This design was run with a modified .lib file in place of the original IHP SG13G2 PDK's. Gate delays, capacitances and power were changed (see the excerpt below), so these are not the results of the original IHP SG13G2. The PDK's .lef, .gds and wire RC files are unchanged.

$ cat src/rtl/lc_dco_capbank_ctrl_if.sv
// Tuning-code handshake between frequency control and the cap-bank sequencer.
interface lc_dco_capbank_ctrl_if #(
  parameter int CW        = 4,
  parameter int FINE_BITS = 4
);
  logic                 code_valid;
  logic                 code_ready;
  logic [CW-1:0]        code_coarse;
  logic [FINE_BITS-1:0] code_fine;

  modport master (
    output code_valid,
    output code_coarse,
    output code_fine,
    input  code_ready
  );

  modport slave (
    input  code_valid,
    input  code_coarse,
    input  code_fine,
    output code_ready
  );
endinterface

$ cat src/rtl/lc_dco_capbank_ctrl.sv
// LC DCO cap-bank sequencer: thermometer coarse ramp with settle gaps,
// then a single glitch-free fine-bank update.
module lc_dco_capbank_ctrl #(
  parameter int NCOARSE    = 8,
  parameter int FINE_BITS  = 4,
  parameter int SETTLE     = 4,
  parameter int RST_COARSE = NCOARSE / 2,
  localparam int CW        = $clog2(NCOARSE + 1)
) (
  input  logic                 clk,
  input  logic                 rst,
  lc_dco_capbank_ctrl_if.slave code_if,
  input  logic                 freeze,
  output logic [NCOARSE-1:0]   sw_coarse,
  output logic [FINE_BITS-1:0] sw_fine,
  output logic                 busy,
  output logic                 done,
  output logic                 sat
);

  localparam int SW = (SETTLE > 1) ? $clog2(SETTLE) : 1;

  localparam logic [1:0] S_IDLE = 2'd0;
  localparam logic [1:0] S_STEP = 2'd1;
  localparam logic [1:0] S_WAIT = 2'd2;
  localparam logic [1:0] S_FINE = 2'd3;

  localparam logic [CW-1:0] NMAX    = CW'(NCOARSE);
  localparam logic [CW-1:0] RST_CNT = CW'(RST_COARSE);
  localparam logic [SW-1:0] SET_LD  = SW'(SETTLE - 1);

  function automatic logic [NCOARSE-1:0] therm(
    input logic [CW-1:0] n
  );
    logic [NCOARSE-1:0] t;
    for (int i = 0; i < NCOARSE; i++) begin
      t[i] = (int'(n) > i);
    end
    return t;
  endfunction

  localparam logic [NCOARSE-1:0] RST_TH = therm(RST_CNT);

  logic [1:0]           state_q, state_d;
  logic [CW-1:0]        count_q, count_d;
  logic [CW-1:0]        tgt_q, tgt_d;
  logic [FINE_BITS-1:0] fine_tgt_q, fine_tgt_d;
  logic                 sat_r_q, sat_r_d;
  logic [SW-1:0]        settle_q, settle_d;
  logic [NCOARSE-1:0]   sw_coarse_q, sw_coarse_d;
  logic [FINE_BITS-1:0] sw_fine_q, sw_fine_d;
  logic                 done_q, done_d;
  logic                 sat_q, sat_d;
  logic [CW-1:0]        clamp;

  assign clamp = (code_if.code_coarse > NMAX) ? NMAX
               : code_if.code_coarse;

  // Frozen cycles make no progress; done/sat stay low so no pulse is lost
  // or stretched, the FINE edge simply fires once freeze drops.
  always_comb begin
    state_d    = state_q;
    count_d    = count_q;
    tgt_d      = tgt_q;
    fine_tgt_d = fine_tgt_q;
    sat_r_d    = sat_r_q;
    settle_d   = settle_q;
    sw_fine_d  = sw_fine_q;
    done_d     = 1'b0;
    sat_d      = 1'b0;
    if (!freeze) begin
      unique case (state_q)
        S_IDLE: begin
          if (code_if.code_valid) begin
            tgt_d      = clamp;
            fine_tgt_d = code_if.code_fine;
            sat_r_d    = (code_if.code_coarse > NMAX);
            state_d    = (clamp != count_q) ? S_STEP : S_FINE;
          end
        end
        S_STEP: begin
          count_d  = (tgt_q > count_q) ? count_q + CW'(1)
                                       : count_q - CW'(1);
          settle_d = SET_LD;
          state_d  = S_WAIT;
        end
        S_WAIT: begin
          if (settle_q == '0) begin
            state_d = (count_q != tgt_q) ? S_STEP : S_FINE;
          end else begin
            settle_d = settle_q - SW'(1);
          end
        end
        S_FINE: begin
          sw_fine_d = fine_tgt_q;
          done_d    = 1'b1;
          sat_d     = sat_r_q;
          state_d   = S_IDLE;
        end
        default: state_d = S_IDLE;
      endcase
    end
    sw_coarse_d = therm(count_d);
  end

  always_ff @(posedge clk or posedge rst) begin
    if (rst) begin
      state_q     <= S_IDLE;
      count_q     <= RST_CNT;
      tgt_q       <= RST_CNT;
      fine_tgt_q  <= '0;
      sat_r_q     <= 1'b0;
      settle_q    <= '0;
      sw_coarse_q <= RST_TH;
      sw_fine_q   <= '0;
      done_q      <= 1'b0;
      sat_q       <= 1'b0;
    end else begin
      state_q     <= state_d;
      count_q     <= count_d;
      tgt_q       <= tgt_d;
      fine_tgt_q  <= fine_tgt_d;
      sat_r_q     <= sat_r_d;
      settle_q    <= settle_d;
      sw_coarse_q <= sw_coarse_d;
      sw_fine_q   <= sw_fine_d;
      done_q      <= done_d;
      sat_q       <= sat_d;
    end
  end

  assign code_if.code_ready = (state_q == S_IDLE) && !freeze;
  assign sw_coarse          = sw_coarse_q;
  assign sw_fine            = sw_fine_q;
  assign busy               = (state_q != S_IDLE);
  assign done               = done_q;
  assign sat                = sat_q;

endmodule

$ cat src/flat_wrapper.sv
// flat-port wrapper written by rule: the top's interface ports become plain ports
module lc_dco_capbank_ctrl_flat 
#(
  parameter int NCOARSE    = 8,
  parameter int FINE_BITS  = 4,
  parameter int SETTLE     = 4,
  parameter int RST_COARSE = NCOARSE / 2,
  localparam int CW        = $clog2(NCOARSE + 1)
)
  (clk, rst, freeze, sw_coarse, sw_fine, busy, done, sat, code_if_code_valid, code_if_code_coarse, code_if_code_fine, code_if_code_ready);
  lc_dco_capbank_ctrl_if #(.CW((4)), .FINE_BITS(FINE_BITS)) code_if_i ();
  input  logic clk;
  input  logic rst;
  input  logic freeze;
  output logic [NCOARSE-1:0] sw_coarse;
  output logic [FINE_BITS-1:0] sw_fine;
  output logic busy;
  output logic done;
  output logic sat;
  input wire logic [$bits(code_if_i.code_valid)-1:0] code_if_code_valid;
  input wire logic [$bits(code_if_i.code_coarse)-1:0] code_if_code_coarse;
  input wire logic [$bits(code_if_i.code_fine)-1:0] code_if_code_fine;
  output wire logic [$bits(code_if_i.code_ready)-1:0] code_if_code_ready;
  assign code_if_i.code_valid = code_if_code_valid;
  assign code_if_i.code_coarse = code_if_code_coarse;
  assign code_if_i.code_fine = code_if_code_fine;
  assign code_if_code_ready = code_if_i.code_ready;
  lc_dco_capbank_ctrl #(.NCOARSE(NCOARSE), .FINE_BITS(FINE_BITS), .SETTLE(SETTLE), .RST_COARSE(RST_COARSE)) u_core (.clk(clk), .rst(rst), .code_if(code_if_i), .freeze(freeze), .sw_coarse(sw_coarse), .sw_fine(sw_fine), .busy(busy), .done(done), .sat(sat));
endmodule
$ cat config.mk
export PLATFORM = ihp-sg13g2
export DESIGN_NAME = lc_dco_capbank_ctrl_flat
export DESIGN_NICKNAME = d
export VERILOG_FILES = /design/src/rtl/lc_dco_capbank_ctrl_if.sv /design/src/rtl/lc_dco_capbank_ctrl.sv /design/src/flat_wrapper.sv
export SDC_FILE = /design/constraint.sdc
export NUM_CORES = 1
export LEC_CHECK = 0
export BUFFER_PORTS_ARGS = -buffer_cell sg13g2_buf_1
export CAP_MARGIN = 0
export CORE_MARGIN = 24
export CORE_UTILIZATION = 29
export DETAILED_ROUTE_END_ITERATION = 16
export LIB_FILES = /design/modified/sg13g2_stdcell_typ_1p20V_25C.lib
export MAX_ROUTING_LAYER = Metal4
export PLACE_DENSITY_LB_ADDON = 0.25
export SLEW_MARGIN = 0
export SYNTH_ARGS = -nofsm -noshare
export SYNTH_HDL_FRONTEND = slang
export SYNTH_SLANG_ARGS = --single-unit
$ cat constraint.sdc
create_clock -name clk -period 0.9 [get_ports clk]
set_input_delay 0.135 -clock clk [delete_from_list [all_inputs] [get_ports clk]]
set_output_delay 0.135 -clock clk [all_outputs]
set_load 0.02 [all_outputs]
$ cat ihp-sg13g2_excerpts/config.mk
# Excerpt of ihp-sg13g2/config.mk
# A value set with ?= is a default, which the design's own settings replace.
export DONT_USE_CELLS += \
sg13g2_lgcp_1 \
sg13g2_sighold \
sg13g2_slgcp_1 \
sg13g2_dfrbp_2
export IO_PLACER_V ?= Metal2
export IO_PLACER_H ?= Metal3
export MIN_ROUTING_LAYER    ?= Metal2
export MAX_ROUTING_LAYER    ?= Metal5
$ cat ihp-sg13g2_excerpts/tech.lef
# Excerpt of ihp-sg13g2/lef/sg13g2_tech.lef
LAYER Metal2
  TYPE ROUTING ;
  DIRECTION VERTICAL ;
  PITCH 0.48 ;
  WIDTH 0.20 ;
END Metal2
LAYER Metal3
  TYPE ROUTING ;
  DIRECTION HORIZONTAL ;
  PITCH 0.42 ;
  WIDTH 0.20 ;
END Metal3
LAYER Metal4
  TYPE ROUTING ;
  DIRECTION VERTICAL ;
  PITCH 0.48 ;
  WIDTH 0.20 ;
END Metal4
LAYER Metal5
  TYPE ROUTING ;
  DIRECTION HORIZONTAL ;
  PITCH 0.42 ;
  WIDTH 0.20 ;
END Metal5
# Excerpt of ihp-sg13g2/lef/sg13g2_stdcell.lef
SITE CoreSite
  CLASS CORE ;
  SIZE 0.48 BY 3.78 ;
END CoreSite
$ cat ihp-sg13g2_excerpts/setRC.tcl
# Excerpt of ihp-sg13g2/setRC.tcl
# kohm/um and pF/um, for estimates until the routed wires are extracted.
set_layer_rc -layer Metal2 -resistance 2.53519E-03 -capacitance 1.69121E-04
set_layer_rc -layer Metal3 -resistance 1.54329E-03 -capacitance 1.82832E-04
set_layer_rc -layer Metal4 -resistance 6.31424E-04 -capacitance 1.66454E-04
set_layer_rc -layer Metal5 -resistance 6.84051E-04 -capacitance 8.57431E-05
set_wire_rc -signal -resistance 2.07259E-03 -capacitance 1.73072E-04
set_wire_rc -clock -resistance 2.48603E-03 -capacitance 1.44812E-04
$ cat ihp-sg13g2_excerpts/modified/cells.lib
/* modified .lib: these are not the original PDK's values */
/* An excerpt, not the whole library; the values are the modified ones that the flow read. Cells:
   for some kinds of gate, the type with the most instances after synthesis of the first run. It
   also covers part of the worst setup path after synthesis of the first run. Some of that path's
   arcs have their delay table, with only the index points near the path's slews and loads. Of an
   arc's conditions, only those that set its delay on the path are kept. Further tables are
   examples, with their first few index points only. Everything else is left out. */
/* /design/modified/sg13g2_stdcell_typ_1p20V_25C.lib (modified) */
library (sg13g2_stdcell_typ_1p20V_25C) {
  delay_model : table_lookup;
  capacitive_load_unit (1,pf);
  leakage_power_unit : "1pW";
  time_unit : "1ns";
  voltage_unit : "1V";
  input_threshold_pct_fall : 50;
  input_threshold_pct_rise : 50;
  nom_voltage : 1.2;
  output_threshold_pct_fall : 50;
  output_threshold_pct_rise : 50;
  slew_lower_threshold_pct_fall : 20;
  slew_lower_threshold_pct_rise : 20;
  slew_upper_threshold_pct_fall : 80;
  slew_upper_threshold_pct_rise : 80;
  power_lut_template (POWER_7x7ds1) {
    variable_1 : input_transition_time;
    variable_2 : total_output_net_capacitance;
  }
  lu_table_template (TIMING_DELAY_7x7ds1) {
    variable_1 : input_net_transition;
    variable_2 : total_output_net_capacitance;
  }
  power_lut_template (passive_POWER_7x1ds1) {
    variable_1 : input_transition_time;
  }
  cell (sg13g2_a21oi_1) {
    area : 9.072;
    cell_leakage_power : 143.096;
    pin (Y) {
      direction : "output";
      function : "!((A1*A2)+B1)";
      timing () {
        related_pin : "A1";
        timing_sense : negative_unate;
        timing_type : combinational;
        cell_rise (TIMING_DELAY_7x7ds1) {
          index_1 ("0.0186, 0.0966, 0.174");
          index_2 ("0.001, 0.0234");
          values ( \
            "0.03659, 0.139388", \
            "0.0566653, 0.164706", \
            "0.0676545, 0.185993" \
          );
        }
      }
    }
    pin (A1) {
      direction : "input";
      capacitance : 0.00331531;
    }
    pin (A2) {
      direction : "input";
      capacitance : 0.00335444;
    }
    pin (B1) {
      direction : "input";
      capacitance : 0.00316612;
    }
  }
  cell (sg13g2_and2_1) {
    area : 9.072;
    cell_leakage_power : 199.535;
    pin (X) {
      direction : "output";
      function : "(A*B)";
      timing () {
        related_pin : "A";
        timing_sense : positive_unate;
        timing_type : combinational;
        cell_rise (TIMING_DELAY_7x7ds1) {
          index_1 ("0.0186, 0.0966, 0.174");
          index_2 ("0.001, 0.0234, 0.039");
          values ( \
            "0.0550269, 0.112118, 0.148392", \
            "0.0817444, 0.139643, 0.175854", \
            "0.0992771, 0.157862, 0.19426" \
          );
        }
      }
    }
    pin (A) {
      direction : "input";
      capacitance : 0.00269511;
    }
    pin (B) {
      direction : "input";
      capacitance : 0.00268829;
    }
  }
  cell (sg13g2_buf_1) {
    area : 7.2576;
    cell_leakage_power : 131.277;
    pin (X) {
      direction : "output";
      function : "A";
      timing () {
        related_pin : "A";
        timing_sense : positive_unate;
        timing_type : combinational;
        cell_fall (TIMING_DELAY_7x7ds1) {
          index_1 ("0.0186, 0.0966, 0.174");
          index_2 ("0.0234, 0.039");
          values ( \
            "0.0539455, 0.071387", \
            "0.071068, 0.0885425", \
            "0.081732, 0.099261" \
          );
        }
      }
    }
    pin (A) {
      direction : "input";
      capacitance : 0.00219549;
    }
  }
  cell (sg13g2_dfrbpq_1) {
    area : 48.9888;
    cell_leakage_power : 1184.4;
    pin (Q) {
      direction : "output";
      function : "IQ";
      timing () {
        related_pin : "CLK";
        timing_sense : non_unate;
        timing_type : rising_edge;
        cell_fall (TIMING_DELAY_7x7ds1) {
          index_1 ("0.0186, 0.0966, 0.174");
          index_2 ("0.001, 0.0234, 0.039");
          values ( \
            "0.103371, 0.140109, 0.1633", \
            "0.128569, 0.165392, 0.188674", \
            "0.145509, 0.182312, 0.205569" \
          );
        }
      }
    }
    pin (CLK) {
      direction : "input";
      capacitance : 0.00293586;
      internal_power () {
        rise_power (passive_POWER_7x1ds1) {
          index_1 ("0.0186, 0.0966, 0.174");
          values ( \
            "0.0164597, 0.0158841, 0.0159235" \
          );
        }
      }
    }
    pin (D) {
      direction : "input";
      capacitance : 0.0015048;
    }
    pin (RESET_B) {
      direction : "input";
      capacitance : 0.00539186;
    }
    ff (IQ,IQN) {
      clear : "RESET_B'";
      clocked_on : "CLK";
      next_state : "D";
    }
  }
  cell (sg13g2_inv_1) {
    area : 5.4432;
    cell_leakage_power : 109.626;
    pin (Y) {
      direction : "output";
      function : "!(A)";
      timing () {
        related_pin : "A";
        timing_sense : negative_unate;
        timing_type : combinational;
        cell_rise (TIMING_DELAY_7x7ds1) {
          index_1 ("0.0186, 0.0966, 0.174");
          index_2 ("0.001, 0.0234");
          values ( \
            "0.0160405, 0.0662196", \
            "0.0310701, 0.0993556", \
            "0.0385783, 0.125603" \
          );
        }
      }
    }
    pin (A) {
      direction : "input";
      capacitance : 0.00266673;
    }
  }
  cell (sg13g2_mux2_1) {
    area : 18.144;
    cell_leakage_power : 509.922;
    pin (X) {
      direction : "output";
      function : "(!S*A0)+(S*A1)";
      timing () {
        related_pin : "S";
        timing_sense : negative_unate;
        timing_type : combinational;
        when : "(A0 * !A1)";
        cell_rise (TIMING_DELAY_7x7ds1) {
          index_1 ("0.0186, 0.0966");
          index_2 ("0.001, 0.0234, 0.039");
          values ( \
            "0.0855159, 0.136755, 0.16908", \
            "0.110159, 0.161475, 0.19381" \
          );
        }
      }
      internal_power () {
        related_pin : "S";
        rise_power (POWER_7x7ds1) {
          index_1 ("0.0186, 0.0966, 0.174");
          index_2 ("0.001, 0.0234, 0.039");
          values ( \
            "0.00907677, 0.00945737, 0.00948487", \
            "0.00898543, 0.00934673, 0.00940513", \
            "0.00895423, 0.00924473, 0.00930633" \
          );
        }
      }
    }
    pin (A0) {
      direction : "input";
      capacitance : 0.00375374;
    }
    pin (A1) {
      direction : "input";
      capacitance : 0.00389422;
    }
    pin (S) {
      direction : "input";
      capacitance : 0.00681792;
    }
  }
  cell (sg13g2_nand2_1) {
    area : 7.2576;
    cell_leakage_power : 208.801;
    pin (Y) {
      direction : "output";
      function : "!(A*B)";
      timing () {
        related_pin : "A";
        timing_sense : negative_unate;
        timing_type : combinational;
        cell_fall (TIMING_DELAY_7x7ds1) {
          index_1 ("0.0186, 0.0966");
          index_2 ("0.001, 0.0234, 0.039");
          values ( \
            "0.0289433, 0.119176, 0.180368", \
            "0.050814, 0.158975, 0.22097" \
          );
        }
      }
    }
    pin (A) {
      direction : "input";
      capacitance : 0.00297251;
    }
    pin (B) {
      direction : "input";
      capacitance : 0.00306746;
    }
  }
  cell (sg13g2_nor2_1) {
    area : 7.2576;
    cell_leakage_power : 121.068;
    pin (Y) {
      direction : "output";
      function : "!(A+B)";
      timing () {
        related_pin : "B";
        timing_sense : negative_unate;
        timing_type : combinational;
        cell_rise (TIMING_DELAY_7x7ds1) {
          index_1 ("0.0186, 0.0966, 0.174");
          index_2 ("0.001, 0.0234, 0.039");
          values ( \
            "0.0212662, 0.10073, 0.154786", \
            "0.034991, 0.121913, 0.176029", \
            "0.0424045, 0.141869, 0.196757" \
          );
        }
      }
    }
    pin (A) {
      direction : "input";
      capacitance : 0.00419614;
    }
    pin (B) {
      direction : "input";
      capacitance : 0.0040283;
    }
  }
  cell (sg13g2_o21ai_1) {
    area : 9.072;
    cell_leakage_power : 241.882;
    pin (Y) {
      direction : "output";
      function : "!((A1+A2)*B1)";
      timing () {
        related_pin : "A1";
        timing_sense : negative_unate;
        timing_type : combinational;
        cell_rise (TIMING_DELAY_7x7ds1) {
          index_1 ("0.0186, 0.0966, 0.174");
          index_2 ("0.001, 0.0234, 0.039");
          values ( \
            "0.0367628, 0.122995, 0.182041", \
            "0.0524416, 0.140818, 0.20002", \
            "0.0626362, 0.156071, 0.215489" \
          );
        }
      }
      internal_power () {
        related_pin : "B1";
        rise_power (POWER_7x7ds1) {
          index_1 ("0.0186, 0.0966");
          index_2 ("0.001, 0.0234, 0.039");
          values ( \
            "0.00153626, 0.00200214, 0.00199522", \
            "0.00139714, 0.00178803, 0.00182338" \
          );
        }
      }
    }
    pin (A1) {
      direction : "input";
      capacitance : 0.0034727;
    }
    pin (A2) {
      direction : "input";
      capacitance : 0.00344082;
    }
    pin (B1) {
      direction : "input";
      capacitance : 0.00330592;
    }
  }
  cell (sg13g2_or4_1) {
    area : 14.5152;
    cell_leakage_power : 186.163;
    pin (X) {
      direction : "output";
      function : "(A+B+C+D)";
      timing () {
        related_pin : "A";
        timing_sense : positive_unate;
        timing_type : combinational;
        cell_rise (TIMING_DELAY_7x7ds1) {
          index_1 ("0.0186, 0.0966");
          index_2 ("0.001, 0.0234, 0.039");
          values ( \
            "0.0601195, 0.1221, 0.161425", \
            "0.0984607, 0.160305, 0.199643" \
          );
        }
      }
    }
    pin (A) {
      direction : "input";
      capacitance : 0.00292427;
    }
    pin (B) {
      direction : "input";
      capacitance : 0.00282178;
    }
    pin (C) {
      direction : "input";
      capacitance : 0.00278476;
    }
    pin (D) {
      direction : "input";
      capacitance : 0.00269199;
    }
  }
  cell (sg13g2_xnor2_1) {
    area : 14.5152;
    cell_leakage_power : 385.639;
    pin (Y) {
      direction : "output";
      function : "!(A^B)";
      timing () {
        related_pin : "A";
        timing_sense : non_unate;
        timing_type : combinational;
        cell_rise (TIMING_DELAY_7x7ds1) {
          index_1 ("0.0186, 0.0966");
          index_2 ("0.001, 0.0234, 0.039");
          values ( \
            "0.0369893, 0.126762, 0.187916", \
            "0.0557177, 0.148636, 0.210038" \
          );
        }
      }
    }
    pin (A) {
      direction : "input";
      capacitance : 0.00668993;
    }
    pin (B) {
      direction : "input";
      capacitance : 0.00605509;
    }
  }
}
Results with the modified .lib:
* Yosys cells after proc, flatten, opt, wreduce, memory -nomap -nowiden
Index checks and enable logic that the tools add are counted.
Storage, ports and cells: flip-flop bits (word level) 31, input port bits 12, output and inout bits 16, logic and storage cells 57
Cells by class: add/subtract/negate cells 3, $lt $le $gt $ge 10, equality and inequality tests 8, multiplexer cells 15, bitwise logic cells 1, reductions and logical operators 10
Operators by type and width (count):
- 4-bit by 3-bit > comparator with 1-bit output, second input constant | 4
- 4-bit 2-to-1 mux | 4
- 2-bit 2-to-1 mux | 5
- 3-bit AND reduction | 3
- 4-bit by 1-bit > comparator with 1-bit output, second input constant | 2
- 4-bit by 2-bit > comparator with 1-bit output, second input constant | 2
- 4-bit != test | 2
- 2-bit case mux with 4 select lines | 1
- 4-bit by 1-bit adder with 4-bit output, second input constant | 1
- 2-bit == test, second input constant | 2
- 4-bit > comparator | 1
- 4-bit > comparator, second input constant | 1
- 2-bit zero test | 2
- 1-bit 2-to-1 mux | 4
- 2-bit != test, second input constant | 2
- 2-bit case mux with 2 select lines | 1
- 2-bit nonzero test | 2
- 4-bit by 1-bit subtractor with 4-bit output, second input constant | 1
- 2-bit by 1-bit == test with 1-bit output, second input constant | 1
- 2-bit by 1-bit != test with 1-bit output, second input constant | 1
- 2-bit AND reduction | 1
- 2-bit by 1-bit subtractor with 2-bit output, second input constant | 1
- 1-bit logical AND | 1
- 1-bit zero test | 1
- 1-bit inverter | 1

* Logic depth before layout (Yosys ltp)
Gate-level depths: netlist of the first run.
word-level depth 6, depth in mapped cells 8, depth with buffers taken out 6

* Least setup slack after synthesis of the first run
Ideal clock, no wire load.
path kind reg-to-reg, start register u_core.state_q[0], end register u_core.fine_tgt_q[2], setup time 77 ps, data arrival time 854 ps, data required time 823 ps, path slack -31 ps, cell stages (with the launch flop) 7, path buffers 1, period minus slack after synthesis 931 ps, cell sequence dfrbpq_1 -> inv_1 -> nand2_1 -> nor2_1 -> nand2_1 -> buf_1 -> mux2_1
Between the ends: word-level cells in the longest chain between the ends 2
RTL lines:
- from (decl) | RTL line lc_dco_capbank_ctrl.sv:44 | logic [1:0] state_q, state_d;
- from (signal assigned) | RTL line lc_dco_capbank_ctrl.sv:119 | state_q <= state_d;
- 2-bit zero test | RTL line lc_dco_capbank_ctrl.sv:72 | unique case (state_q)
- 3-bit AND reduction (no source line)
- to (signal assigned) | RTL line lc_dco_capbank_ctrl.sv:122 | fine_tgt_q <= fine_tgt_d;
- to (decl) | RTL line lc_dco_capbank_ctrl.sv:47 | logic [FINE_BITS-1:0] fine_tgt_q, fine_tgt_d;
Every way passes these cells. A chain may end at the register's enable or synchronous reset.

* Worst setup path in the final report of the first run
start register u_core.tgt_q[1], end register u_core.sw_coarse_q[4], in the netlist u_core.sw_coarse[4]
Between the ends: word-level cells in the longest chain between the ends 5
RTL lines:
- from (decl) | RTL line lc_dco_capbank_ctrl.sv:46 | logic [CW-1:0] tgt_q, tgt_d;
- from (signal assigned) | RTL line lc_dco_capbank_ctrl.sv:121 | tgt_q <= tgt_d;
- 4-bit > comparator | RTL line lc_dco_capbank_ctrl.sv:82 | count_d = (tgt_q > count_q) ? count_q + CW'(1)
- 4-bit 2-to-1 mux | RTL line lc_dco_capbank_ctrl.sv:82
- 4-bit 2-to-1 mux | RTL line lc_dco_capbank_ctrl.sv:72
- 4-bit 2-to-1 mux | RTL line lc_dco_capbank_ctrl.sv:71 | if (!freeze) begin
- 4-bit by 3-bit > comparator with 1-bit output | RTL line lc_dco_capbank_ctrl.sv:37 | t[i] = (int'(n) > i);
- named net u_core.sw_coarse_d[4] | RTL line lc_dco_capbank_ctrl.sv:50 | logic [NCOARSE-1:0] sw_coarse_q, sw_coarse_d;
- to (signal assigned) | RTL line lc_dco_capbank_ctrl.sv:125 | sw_coarse_q <= sw_coarse_d;
- to (decl) | RTL line lc_dco_capbank_ctrl.sv:50
The timed path passes the listed nets, and every way through them passes these cells.

* Cells and area after synthesis of the first run, for the excerpt's cell types
Cells by type:
- dfrbpq_1 | count 30, area 1469.7 µm²
- nor2_1 | count 18, area 130.6 µm²
- o21ai_1 | count 15, area 136.1 µm²
- nand2_1 | count 15, area 108.9 µm²
- mux2_1 | count 13, area 235.9 µm²
- a21oi_1 | count 13, area 117.9 µm²
- inv_1 | count 12, area 65.3 µm²
- buf_1 | count 11, area 79.8 µm²
- xnor2_1 | count 4, area 58.1 µm²
- and2_1 | count 4, area 36.3 µm²
- or4_1 | count 1, area 14.5 µm²
- other types (20) | count 62, area 700.2 µm²
- all cells | count 198, area 3153.3 µm²

* Worst setup path after synthesis of the first run, arc by arc
Ideal clock, no wire load.
Start of the path: path kind reg-to-reg, launch clock arrival 0.0000 ns
Arcs:
- dfrbpq_1 | arc CLK to Q, edge in and out rise to fall, input slew 0.0000 ns, load 0.0175 pF, arc delay 0.1244 ns, arrival at the output 0.1244 ns
- inv_1 | arc A to Y, edge in and out fall to rise, input slew 0.0414 ns, load 0.0194 pF, arc delay 0.0660 ns, arrival at the output 0.1904 ns
- nand2_1 | arc A to Y, edge in and out rise to fall, input slew 0.0688 ns, load 0.0282 pF, arc delay 0.1636 ns, arrival at the output 0.3540 ns
- nor2_1 | arc B to Y, edge in and out fall to rise, input slew 0.1625 ns, load 0.0232 pF, arc delay 0.1380 ns, arrival at the output 0.4920 ns
- nand2_1 | arc B to Y, edge in and out rise to fall, input slew 0.1306 ns, load 0.0224 pF, arc delay 0.1670 ns, arrival at the output 0.6590 ns
- buf_1 | arc A to X, edge in and out fall to fall, input slew 0.1378 ns, load 0.0388 pF, arc delay 0.0940 ns, arrival at the output 0.7530 ns
- mux2_1 | arc S to X, edge in and out fall to rise, input slew 0.0633 ns, load 0.0015 pF, arc delay 0.1008 ns, arrival at the output 0.8538 ns
At the end point: data arrival time 0.8538 ns, data required time 0.8226 ns, path slack -0.0312 ns

Results with the modified .lib:
==> results of run 1 <==
==> where the power goes <==
part           switching (mW)  total [mW]  internal (mW)
logic                    1.23        2.33           1.09
registers               0.200        3.88           3.68
clock network           0.334       0.922          0.587
==> worst max-delay path, delay by kind of cell, from the launching register on <==
kind,cells,cell delay (ns)
AND/OR/NAND/NOR,4,0.49
AO/OA/AOI/OAI,2,0.18
flip-flops,1,0.11
==> worst max path at each step <==
stage | startpoint | to | slack [ns]
4_1_cts | u_core.count_q[2] | u_core.sw_coarse[5] | 0.01
3_3_place_gp | u_core.count_q[1] | u_core.sw_coarse[5] | 0.03
6_report | u_core.tgt_q[1] | u_core.sw_coarse[4] | 0.04
2_1_floorplan | u_core.tgt_q[1] | u_core.sw_coarse[4] | 0.02
5_1_grt | u_core.tgt_q[1] | u_core.sw_coarse[4] | 0.006
3_5_place_dp | u_core.count_q[2] | u_core.sw_coarse[5] | 0.02
==> cell usage after synthesis, drive strengths merged <==
master | number | area (um^2)
nand3 | 7 | 63.50
xnor2 | 4 | 58.06
buf | 15 | 141.5
o21ai | 15 | 136.1
a22oi | 4 | 43.39
nand4 | 4 | 43.55
nor2b | 6 | 54.43
a21oi | 14 | 132.5
a21o | 4 | 50.80
mux2 | 13 | 235.9
and4 | 3 | 43.55
nand2b | 13 | 134.3
and2 | 4 | 36.29
or4 | 1 | 14.52
dfrbpq | 30 | 1470
nand3b | 1 | 12.70
inv | 12 | 65.32
nor4 | 3 | 32.66
nor3 | 3 | 27.22
nand2 | 15 | 108.9
or3 | 1 | 12.70
nor2 | 18 | 130.6
or2 | 1 | 9.072
and3 | 3 | 38.10
xor2 | 1 | 14.52
a221oi | 3 | 43.55
==> registers in the layout (all words and copies together), names as in the netlist <==
name and count:
u_core.sw_coarse 7, u_core.count_q 4, u_core.fine_tgt_q 4, u_core.sw_fine 4, u_core.tgt_q 4, u_core.settle_q 2, u_core.state_q 2, u_core.done 1
u_core.sat 1, u_core.sat_r_q 1
==> kinds of logic after synthesis <==
kind of cell | after synthesis | synth area share
simple gates | 83 | 0.2417
compound gates | 40 | 0.1288
flops | 30 | 0.4661
buf+inv | 27 | 0.06560
mux | 13 | 0.07480
xor+xnor | 5 | 0.02302
==> what timing repair did <==
| action | CTS | global route |
|---|---|---|
| endpoints found under the setup margin | 0 | 3 |
| resized for setup | 0 | 1 |
| hold buffers | 0 | 0 |
==> metal layers <==
layer,GRT usage,share of wire,wire [um],up-vias
Metal1,-,-,-,821
Metal2,0.09038,0.54,3325,668
Metal3,0.06156,0.45,2798,8
Metal4,0,0.0060,37,0
Metal5,-,0,0,-
==> cell type report <==
cell class                 count  share of cell area
multi-input combinational    141              0.4084
sequential                    30              0.4054
timing repair buffer          64              0.1291
clock buffer                   9             0.03604
inverter                      12             0.01802
clock inverter                 2            0.003003
==> results.ini, run 1 <==
[critical_path]
reg2reg_slack_ns = 0.04
criticalPathCategory = register to register
worst_path_most_repeated_cell = a21o_1
end_kind = register
cpPeakStageDelay_ns = 0.16
ff2ff_path_depth = 6
rr_startpoint = u_core.tgt_q[1]
reg2reg_to = u_core.sw_coarse[4]
cp.arrival_ns = 0.88
crit_chain = nand2b_2 -> and4_1 -> or3_1 -> a21o_1 -> or4_1 -> a21o_1
cp_max_fo = 2
cp-start-kind = register
slowest_stage = or4_1
cp.required_ns = 0.92

[clock_network]
cts_tree = done
clock_tree.root_cell = buf_4
cts.sinks = 30
clock_latency_ns = 0.10
cts_max_level = 3
clk_pin_slew_ns = 0.02
cts_made_buffers = 9
postCtsSetupRepairBufs = 0
clockBufferDepth = 2

[min_path]
min-delay-start = code_if_code_fine[0]
whs_endpoint = u_core.fine_tgt_q[0]
holdPathStages = 2
hold_path.class = input port to register

[drt]
viasPerCell = 5.802
vias = 1497
ant_nets = 0
drtIter0Drc = 90
detail_route.wl_per_cell_um = 23.88
drc = 0
firstDrtPassIters = 4
routed_wl_mm = 6.162

[status]
status = completed

[synthesis]
syn-num-nets = 210
syn_area_um2 = 3153
synth_area_per_cell_um2 = 15.93
synth_cell_types = 31
syn_inst = 198
yosys_warnings = 1
synth_seq_cells = 30
ys_seq_area_frac = 0.4661

[die]
die_h_um = 152.3
num_tap_cells = 0
pin_count = 28
die_width_um = 152.3
coreArea_um2 = 10240
fp.dieArea_um2 = 23190
rows = 26
start_util = 0.3080

[placed_design]
dp_hpwl_mm = 4.884
io_buffers = 27
placed_area_um2 = 3482
dp.cells = 247
dp_slack_ns = 0.01958
gp_congestion = 0.5813

[power]
total_power_mw = 7.132
vdd_ir_drop_max_mv = 12.14
p_per_area_nw_per_um2 = 1967
p_leak_nw = 788.7

[layout]
final_common_cell = buf_1
diodes = 0
fin_util = 0.3541
seqCellArea_um2 = 1470
final_area_um2 = 3625
drive_above_1_share = 0.06202
layout_common_cells = 62 x buf_1, 30 x dfrbpq_1, 18 x nor2_1
nets = 270
multi_input_area_um2 = 1481
syn_to_final_growth_pct = 14.96
nFillCells = 690
fin_cells = 258

[sta]
max_freq_mhz = 1161
fin_hold_ws_ns = 0.1574
max_slew_margin = 0.9400
finalSetupViolations = 0
finalWorstSetupSlack_ns = 0.03871
drv_fanout = 0
final.period_utilization = 0.9570
tightest_slew_ns = 0.1504
rsz0062_at_grt = false
tns_ns = 0
clock_skew_ns = 0.003024
layout_min_cycle_time_ns = 0.8613
drv_slew = 0
finalHoldViolCount = 0

[grt]
grt_usage = 0.05163
grt_pass1_vias = 1594
grt_first_pass_wirelength_mm = 9.626
grt_max_degree = 9
antenna_found_initial = 0
gr-total-overflow = 0

[flow_run]
cap_violations = 0

Note: power is estimated with default switching activity, not from simulation.
==> run 2, diff against run 1 <==
--- a/config.mk
+++ b/config.mk
@@ -7,5 +7,4 @@
 export LEC_CHECK = 0
 export BUFFER_PORTS_ARGS = -buffer_cell sg13g2_buf_1
-export CAP_MARGIN = 0
 export CORE_MARGIN = 24
 export CORE_UTILIZATION = 29
==> constraint.sdc (replaced) <==
create_clock -name clk -period 0.8 [get_ports clk]
set_input_delay 0.12 -clock clk [delete_from_list [all_inputs] [get_ports clk]]
set_output_delay 0.12 -clock clk [all_outputs]
set_load 0.005 [all_outputs]
Results with the modified .lib:
==> run 2 against run 1 <==
Net effect: the run now ends with negative setup slack unresolved; maximum frequency grew 5.5%; sequential cell count did not move; global-route usage increased by 0.22 points; sequential share of layout area shrank 1.8 points; combinational power up 22%; first-iteration DRC count grew 2.2%; sequential power grew 13%; clock-buffer cell count stayed put; critical path depth is the same; non-clock buffer count is 17 higher; worst hold slack worse by 0.013 ns; die area did not move; largest power group unchanged.
==> results.ini, run 2 (same netlist as run 1, synthesis figures left out) <==
[critical_path]
cp_max_fo = 2  ; unchanged
ff2ff_path_depth = 6  ; unchanged
cp-start-kind = register  ; unchanged
rr_startpoint = u_core.tgt_q[1]  ; unchanged
criticalPathCategory = register to register  ; unchanged
cp.required_ns = 0.82  ; was 0.92 ns
reg2reg_to = u_core.sw_coarse[4]  ; unchanged
reg2reg_slack_ns = -0.02  ; was 0.04 ns
end_kind = register  ; unchanged
cp.arrival_ns = 0.84  ; was 0.88 ns

[clock_network]
cts_max_level = 3  ; unchanged
clk_pin_slew_ns = 0.02  ; about the same
clockBufferDepth = 2  ; unchanged
clock_tree.root_cell = buf_4  ; unchanged
cts.sinks = 30  ; unchanged
clock_latency_ns = 0.10  ; about the same
holdBufCountCts = 0  ; unchanged
cts_made_buffers = 9  ; unchanged
cts_tree = done  ; unchanged

[sta]
tns_ns = -0.03545  ; was 0 ns
tightest_slew_ns = 0.1594  ; was 0.1504 ns
finalHoldViolCount = 0  ; unchanged
finalWorstSetupSlack_ns = -0.01661  ; was 0.03871 ns
rsz0062_at_grt = true  ; was false
finalSetupViolations = 3  ; was 0
max_freq_mhz = 1225  ; was 1161 MHz
drv_fanout = 0  ; unchanged
fin_hold_ws_ns = 0.1446  ; was 0.1574 ns
drv_slew = 0  ; unchanged
layout_min_cycle_time_ns = 0.8166  ; was 0.8613 ns
max_slew_margin = 0.9364  ; was 0.9400
final.period_utilization = 1.021  ; was 0.9570
clock_skew_ns = 0.002693  ; was 0.003024 ns

[die]
start_util = 0.3080  ; unchanged
pin_count = 28  ; unchanged
fp.dieArea_um2 = 23190  ; unchanged
die_width_um = 152.3  ; unchanged
coreArea_um2 = 10240  ; unchanged
rows = 26  ; unchanged
die_h_um = 152.3  ; unchanged
num_tap_cells = 0  ; unchanged

[grt]
gr-total-overflow = 0  ; unchanged
grt_first_pass_wirelength_mm = 10.22  ; was 9.626 mm
antenna_found_initial = 0  ; unchanged
grt_max_degree = 9  ; unchanged
grt_pass1_vias = 1752  ; was 1,594
grt_usage = 0.05385  ; was 0.05163

[placed_design]
dp_slack_ns = -0.02959  ; was 0.01958 ns
io_buffers = 27  ; unchanged
dp_hpwl_mm = 4.940  ; was 4.884 mm
gp_congestion = 0.5969  ; was 0.5813

[flow_run]
cap_violations = 0  ; unchanged

[power]
vdd_ir_drop_max_mv = 12.66  ; was 12.14 mV
p_per_area_nw_per_um2 = 2172  ; was 1967 nW/um^2
p_leak_nw = 776.2  ; was 788.7 nW

[min_path]
min-delay-start = code_if_code_fine[2]  ; was code_if_code_fine[0]
holdPathStages = 2  ; unchanged
whs_endpoint = u_core.fine_tgt_q[2]  ; was u_core.fine_tgt_q[0]
hold_path.class = input port to register  ; unchanged

[layout]
nFillCells = 669  ; was 690
multi_input_area_um2 = 1499  ; was 1481 um^2
largest_reg_flops = 7  ; unchanged
nets = 287  ; was 270
seqCellArea_um2 = 1470  ; unchanged
drive_above_1_share = 0.08727  ; was 0.06202
syn_to_final_growth_pct = 20.43  ; was 14.96%
layout_common_cells = 73 x buf_1, 30 x dfrbpq_1, 18 x nor2_1  ; was 62 x buf_1, 30 x dfrbpq_1, 18 x nor2_1
diodes = 0  ; unchanged
final_common_cell = buf_1  ; unchanged

[drt]
drc = 0  ; unchanged
firstDrtPassIters = 4  ; unchanged
routed_wl_mm = 6.266  ; was 6.162 mm
detail_route.wl_per_cell_um = 22.79  ; was 23.88 um
viasPerCell = 5.847  ; was 5.802
ant_nets = 0  ; unchanged
vias = 1608  ; was 1,497
drtIter0Drc = 92  ; was 90

[status]
violations = negative setup slack
status = finished with violations  ; was completed

## run 2: final cells by class
| class | count | share of cell area |
|---|---|---|
| clock inverters | 2 | 0.002867 |
| inverters | 12 | 0.01720 |
| flip-flops and latches | 30 | 0.3870 |
| clock buffers | 9 | 0.03440 |
| repair buffers | 81 | 0.1639 |
| multi-input cells | 141 | 0.3946 |
## run 2: through the flow
| step | instance area [um^2] | cells | power (mW) | util |
|---|---|---|---|---|
| final | 3798 | 275 | 8.248 | 0.3710 |
| after global routing | 3798 | 275 | 8.702 | 0.3710 |
| after CTS | 3765 | 273 | 8.213 | 0.3678 |
| after detailed placement | 3589 | 259 | 7.047 | 0.3506 |
| after global placement | 3589 | 259 | 7.055 | 0.3506 |
| after floorplan | 3153 | 198 | 6.182 | - |
## run 2: report_power, final
part	switching, mW	internal [mW]
logic	1.34	1.50
clock network	0.371	0.660
registers	0.231	4.14
## run 2: worst max-delay path, cell delays in order, from the launching register on
cell	delay [ns]
dfrbpq_1	0.11
nand2b_2	0.10
and4_1	0.08
or3_1	0.13
a21o_1	0.09
or4_1	0.14
a21o_1	0.09
## run 2: repair_timing
action / 4_1_cts / 5_1_grt
setup buffers: 3 / 2
setup endpoints to repair: 7 / 10
pin swaps: 8 / 13
gates resized for setup: 3 / 3
## run 2: worst max-delay path by stage
stage / startpoint / to / depth (start not counted)
floorplan: u_core.count_q[1] / u_core.sw_coarse[4] / 8
global placement: u_core.count_q[2] / u_core.count_q[1] / 7
detailed placement: u_core.count_q[2] / u_core.sw_coarse[4] / 6
CTS: u_core.tgt_q[1] / u_core.sw_coarse[4] / 6
global route: u_core.count_q[1] / u_core.count_q[1] / 7
finish: u_core.tgt_q[1] / u_core.sw_coarse[4] / 6
## run 2: layer usage
metal | up-vias | wire length, um | GRT usage
Metal4 | 0 | 128 | 0
Metal2 | 719 | 3218 | 0.09270
Metal5 | - | 0 | -
Metal1 | 863 | - | -
Metal3 | 26 | 2919 | 0.06543
==> run 3, diff against run 2 <==
CELL_PAD_IN_SITES_DETAIL_PLACEMENT = 1   (was default)
CELL_PAD_IN_SITES_GLOBAL_PLACEMENT = 2   (was default)
Results with the modified .lib:
==> run 3 against run 2 <==
Net effect: the run still ends with negative setup slack unresolved; non-clock buffer count rose by 5; worst hold slack gained 0.00082 ns; total power grew 1.6%; critical path depth did not move; die area did not move; first-iteration DRC count down 16%; setup slack got worse by 0.027 ns; sequential power barely moved; critical path type unchanged; largest power group unchanged.
==> results.ini, run 3 (same netlist as run 1, synthesis figures left out) <==
[critical_path]
critPathBufInv = 0  ; unchanged
cp-start-kind = register  ; unchanged
end_kind = register  ; unchanged
crit_chain = nand2b_2 -> and4_1 -> or3_1 -> a21o_1 -> or4_1 -> a21o_1  ; unchanged
path_delay_family = simple AND/OR/NAND/NOR gates  ; unchanged
criticalPathCategory = register to register  ; unchanged
cpPeakStageDelay_ns = 0.15  ; was 0.14 ns
cp_max_fo = 2  ; unchanged
slowest_stage = or4_1  ; unchanged
worst_path_most_repeated_cell = a21o_1  ; unchanged
cp.arrival_ns = 0.87  ; was 0.84 ns
cp.required_ns = 0.82  ; about the same

[power]
internal_power_mw = 6.346  ; was 6.308 mW
pwr-share-clk = 0.126  ; was 0.125
vdd_ir_drop_max_mv = 14.87  ; was 12.66 mV
swShare = 0.2427  ; was 0.2352
p_per_area_nw_per_um2 = 2197  ; was 2172 nW/um^2
combPwrFrac = 0.353  ; was 0.345
switchingPower_mw = 2.034  ; was 1.940 mW
seq_power_share = 0.521  ; was 0.530
p_leak_nw = 728.3  ; was 776.2 nW

[grt]
grt_max_degree = 9  ; unchanged
grt_usage = 0.06063  ; was 0.05385
grt_pass1_vias = 1811  ; was 1,752
antenna_found_initial = 0  ; unchanged
grt_first_pass_wirelength_mm = 11.46  ; was 10.22 mm
gr-total-overflow = 0  ; unchanged

[die]
die_width_um = 152.3  ; unchanged
die_h_um = 152.3  ; unchanged
fp.dieArea_um2 = 23190  ; unchanged
coreArea_um2 = 10240  ; unchanged
num_tap_cells = 0  ; unchanged
rows = 26  ; unchanged
pin_count = 28  ; unchanged
start_util = 0.3080  ; unchanged

[sta]
finalHoldViolCount = 0  ; unchanged
layout_min_cycle_time_ns = 0.8434  ; was 0.8166 ns
finalWorstSetupSlack_ns = -0.04344  ; was -0.01661 ns
finalSetupViolations = 4  ; was 3
max_slew_margin = 0.9433  ; was 0.9364
final.period_utilization = 1.054  ; was 1.021
tightest_slew_ns = 0.1422  ; was 0.1594 ns
drv_slew = 0  ; unchanged
clock_skew_ns = 0.002456  ; was 0.002693 ns
max_freq_mhz = 1186  ; was 1225 MHz
rsz0062_at_grt = true  ; unchanged
drv_fanout = 0  ; unchanged

[placed_design]
placed_area_um2 = 3609  ; was 3589 um^2
gp_congestion = 0.6149  ; was 0.5969
dp_hpwl_mm = 5.568  ; was 4.940 mm
io_buffers = 27  ; unchanged

[drt]
detail_route.wl_per_cell_um = 25.53  ; was 22.79 um
routed_wl_mm = 7.148  ; was 6.266 mm
drtIter0Drc = 77  ; was 92
viasPerCell = 5.654  ; was 5.847
firstDrtPassIters = 4  ; unchanged
vias = 1583  ; was 1,608
drc = 0  ; unchanged
ant_nets = 0  ; unchanged

[layout]
largest_reg_flops = 7  ; unchanged
fin_util = 0.3726  ; was 0.3710
final_area_um2 = 3814  ; was 3798 um^2
layout_common_cells = 79 x buf_1, 29 x dfrbpq_1, 18 x nor2_1  ; was 73 x buf_1, 30 x dfrbpq_1, 18 x nor2_1
diodes = 0  ; unchanged
nFillCells = 742  ; was 669
seqCellArea_um2 = 1471  ; was 1470 um^2
final_common_cell = buf_1  ; unchanged
nets = 292  ; was 287
drive_above_1_share = 0.08571  ; was 0.08727
multi_input_area_um2 = 1499  ; unchanged
syn_to_final_growth_pct = 20.94  ; was 20.43%

[min_path]
hold_path.class = input port to register  ; unchanged

[clock_network]
cts_tree = done  ; unchanged
cts.sinks = 30  ; unchanged
clock_latency_ns = 0.10  ; about the same
clk_pin_slew_ns = 0.02  ; about the same
cts_max_level = 3  ; unchanged
clockBufferDepth = 2  ; unchanged
holdBufCountCts = 0  ; unchanged
clock_tree.root_cell = buf_4  ; unchanged
cts_made_buffers = 9  ; unchanged

[status]
violations = negative setup slack  ; unchanged
status = finished with violations  ; unchanged

[flow_run]
cap_violations = 0  ; unchanged

run 3: changes by cell type in the layout (fill, tap and decap cells not counted):
cell | before | now
buf_2 | 6 | 7
dfrbpq_1 | 30 | 29
dfrbpq_2 | 0 | 1
buf_8 | 1 | 0
buf_4 | 10 | 9
buf_1 | 73 | 79
run 3: power groups by stage:
stage / logic (mW) / clock network, mW / registers (mW)
detailed placement: 2.81 / 0 / 4.39
global route: 3.28 / 1.16 / 4.43
global placement: 2.81 / 0 / 4.38
floorplan: 1.85 / 0 / 4.33
finish: 2.95 / 1.06 / 4.37
CTS: 2.94 / 1.10 / 4.38
run 3: layout make-up:
type	count	share of cell area
multi-input cells	141	0.3930
flip-flops and latches	30	0.3858
repair buffers	86	0.1670
clock buffers	9	0.03425
inverters	12	0.01713
clock inverters	2	0.002854
run 3: worst paths after layout:
kind | depth (start not counted) | startpoint | slack (ns) | to
worst max-delay path | 6 | u_core.tgt_q[1] | -0.04 | u_core.sw_coarse[4]
min in group asynchronous | 2 | rst | 0.23 | u_core.sw_coarse[3]
max in group asynchronous | 3 | rst | 0.41 | u_core.state_q[0]
worst max register to register | 6 | u_core.tgt_q[1] | -0.04 | u_core.sw_coarse[4]
worst min-delay path | 2 | code_if_code_fine[3] | 0.15 | u_core.fine_tgt_q[3]
worst min register to register | 1 | u_core.sat_r_q | 0.19 | u_core.sat
run 3: per-stage QoR:
stage / hold WS [ns] / cells / worst slack [ns] / TNS, ns / power (mW)
2_1_floorplan: 0.1762 / 198 / -0.06876 / -0.1419 / 6.182
3_3_place_gp: 0.1850 / 264 / -0.03121 / -0.08069 / 7.192
3_5_place_dp: 0.1868 / 264 / -0.03370 / -0.1246 / 7.197
4_1_cts: 0.1402 / 280 / -0.03260 / -0.1070 / 8.418
5_1_grt: 0.1403 / 280 / -0.09199 / -0.5615 / 8.866
6_report: 0.1454 / 280 / -0.04344 / -0.09159 / 8.380
run 3: per-layer routing:
metal / vias to the layer above / wire (um) / GRT usage
Metal1: 868 / - / -
Metal2: 707 / 3981 / 0.1095
Metal3: 8 / 3133 / 0.06974
Metal4: 0 / 33 / 0
Metal5: - / 0 / -
run 3: what timing repair did:
item	CTS	global route
gates resized for setup	4	2
setup buffers	5	2
pin swaps	11	4
gates cloned	0	0
endpoints found under the setup margin	7	10
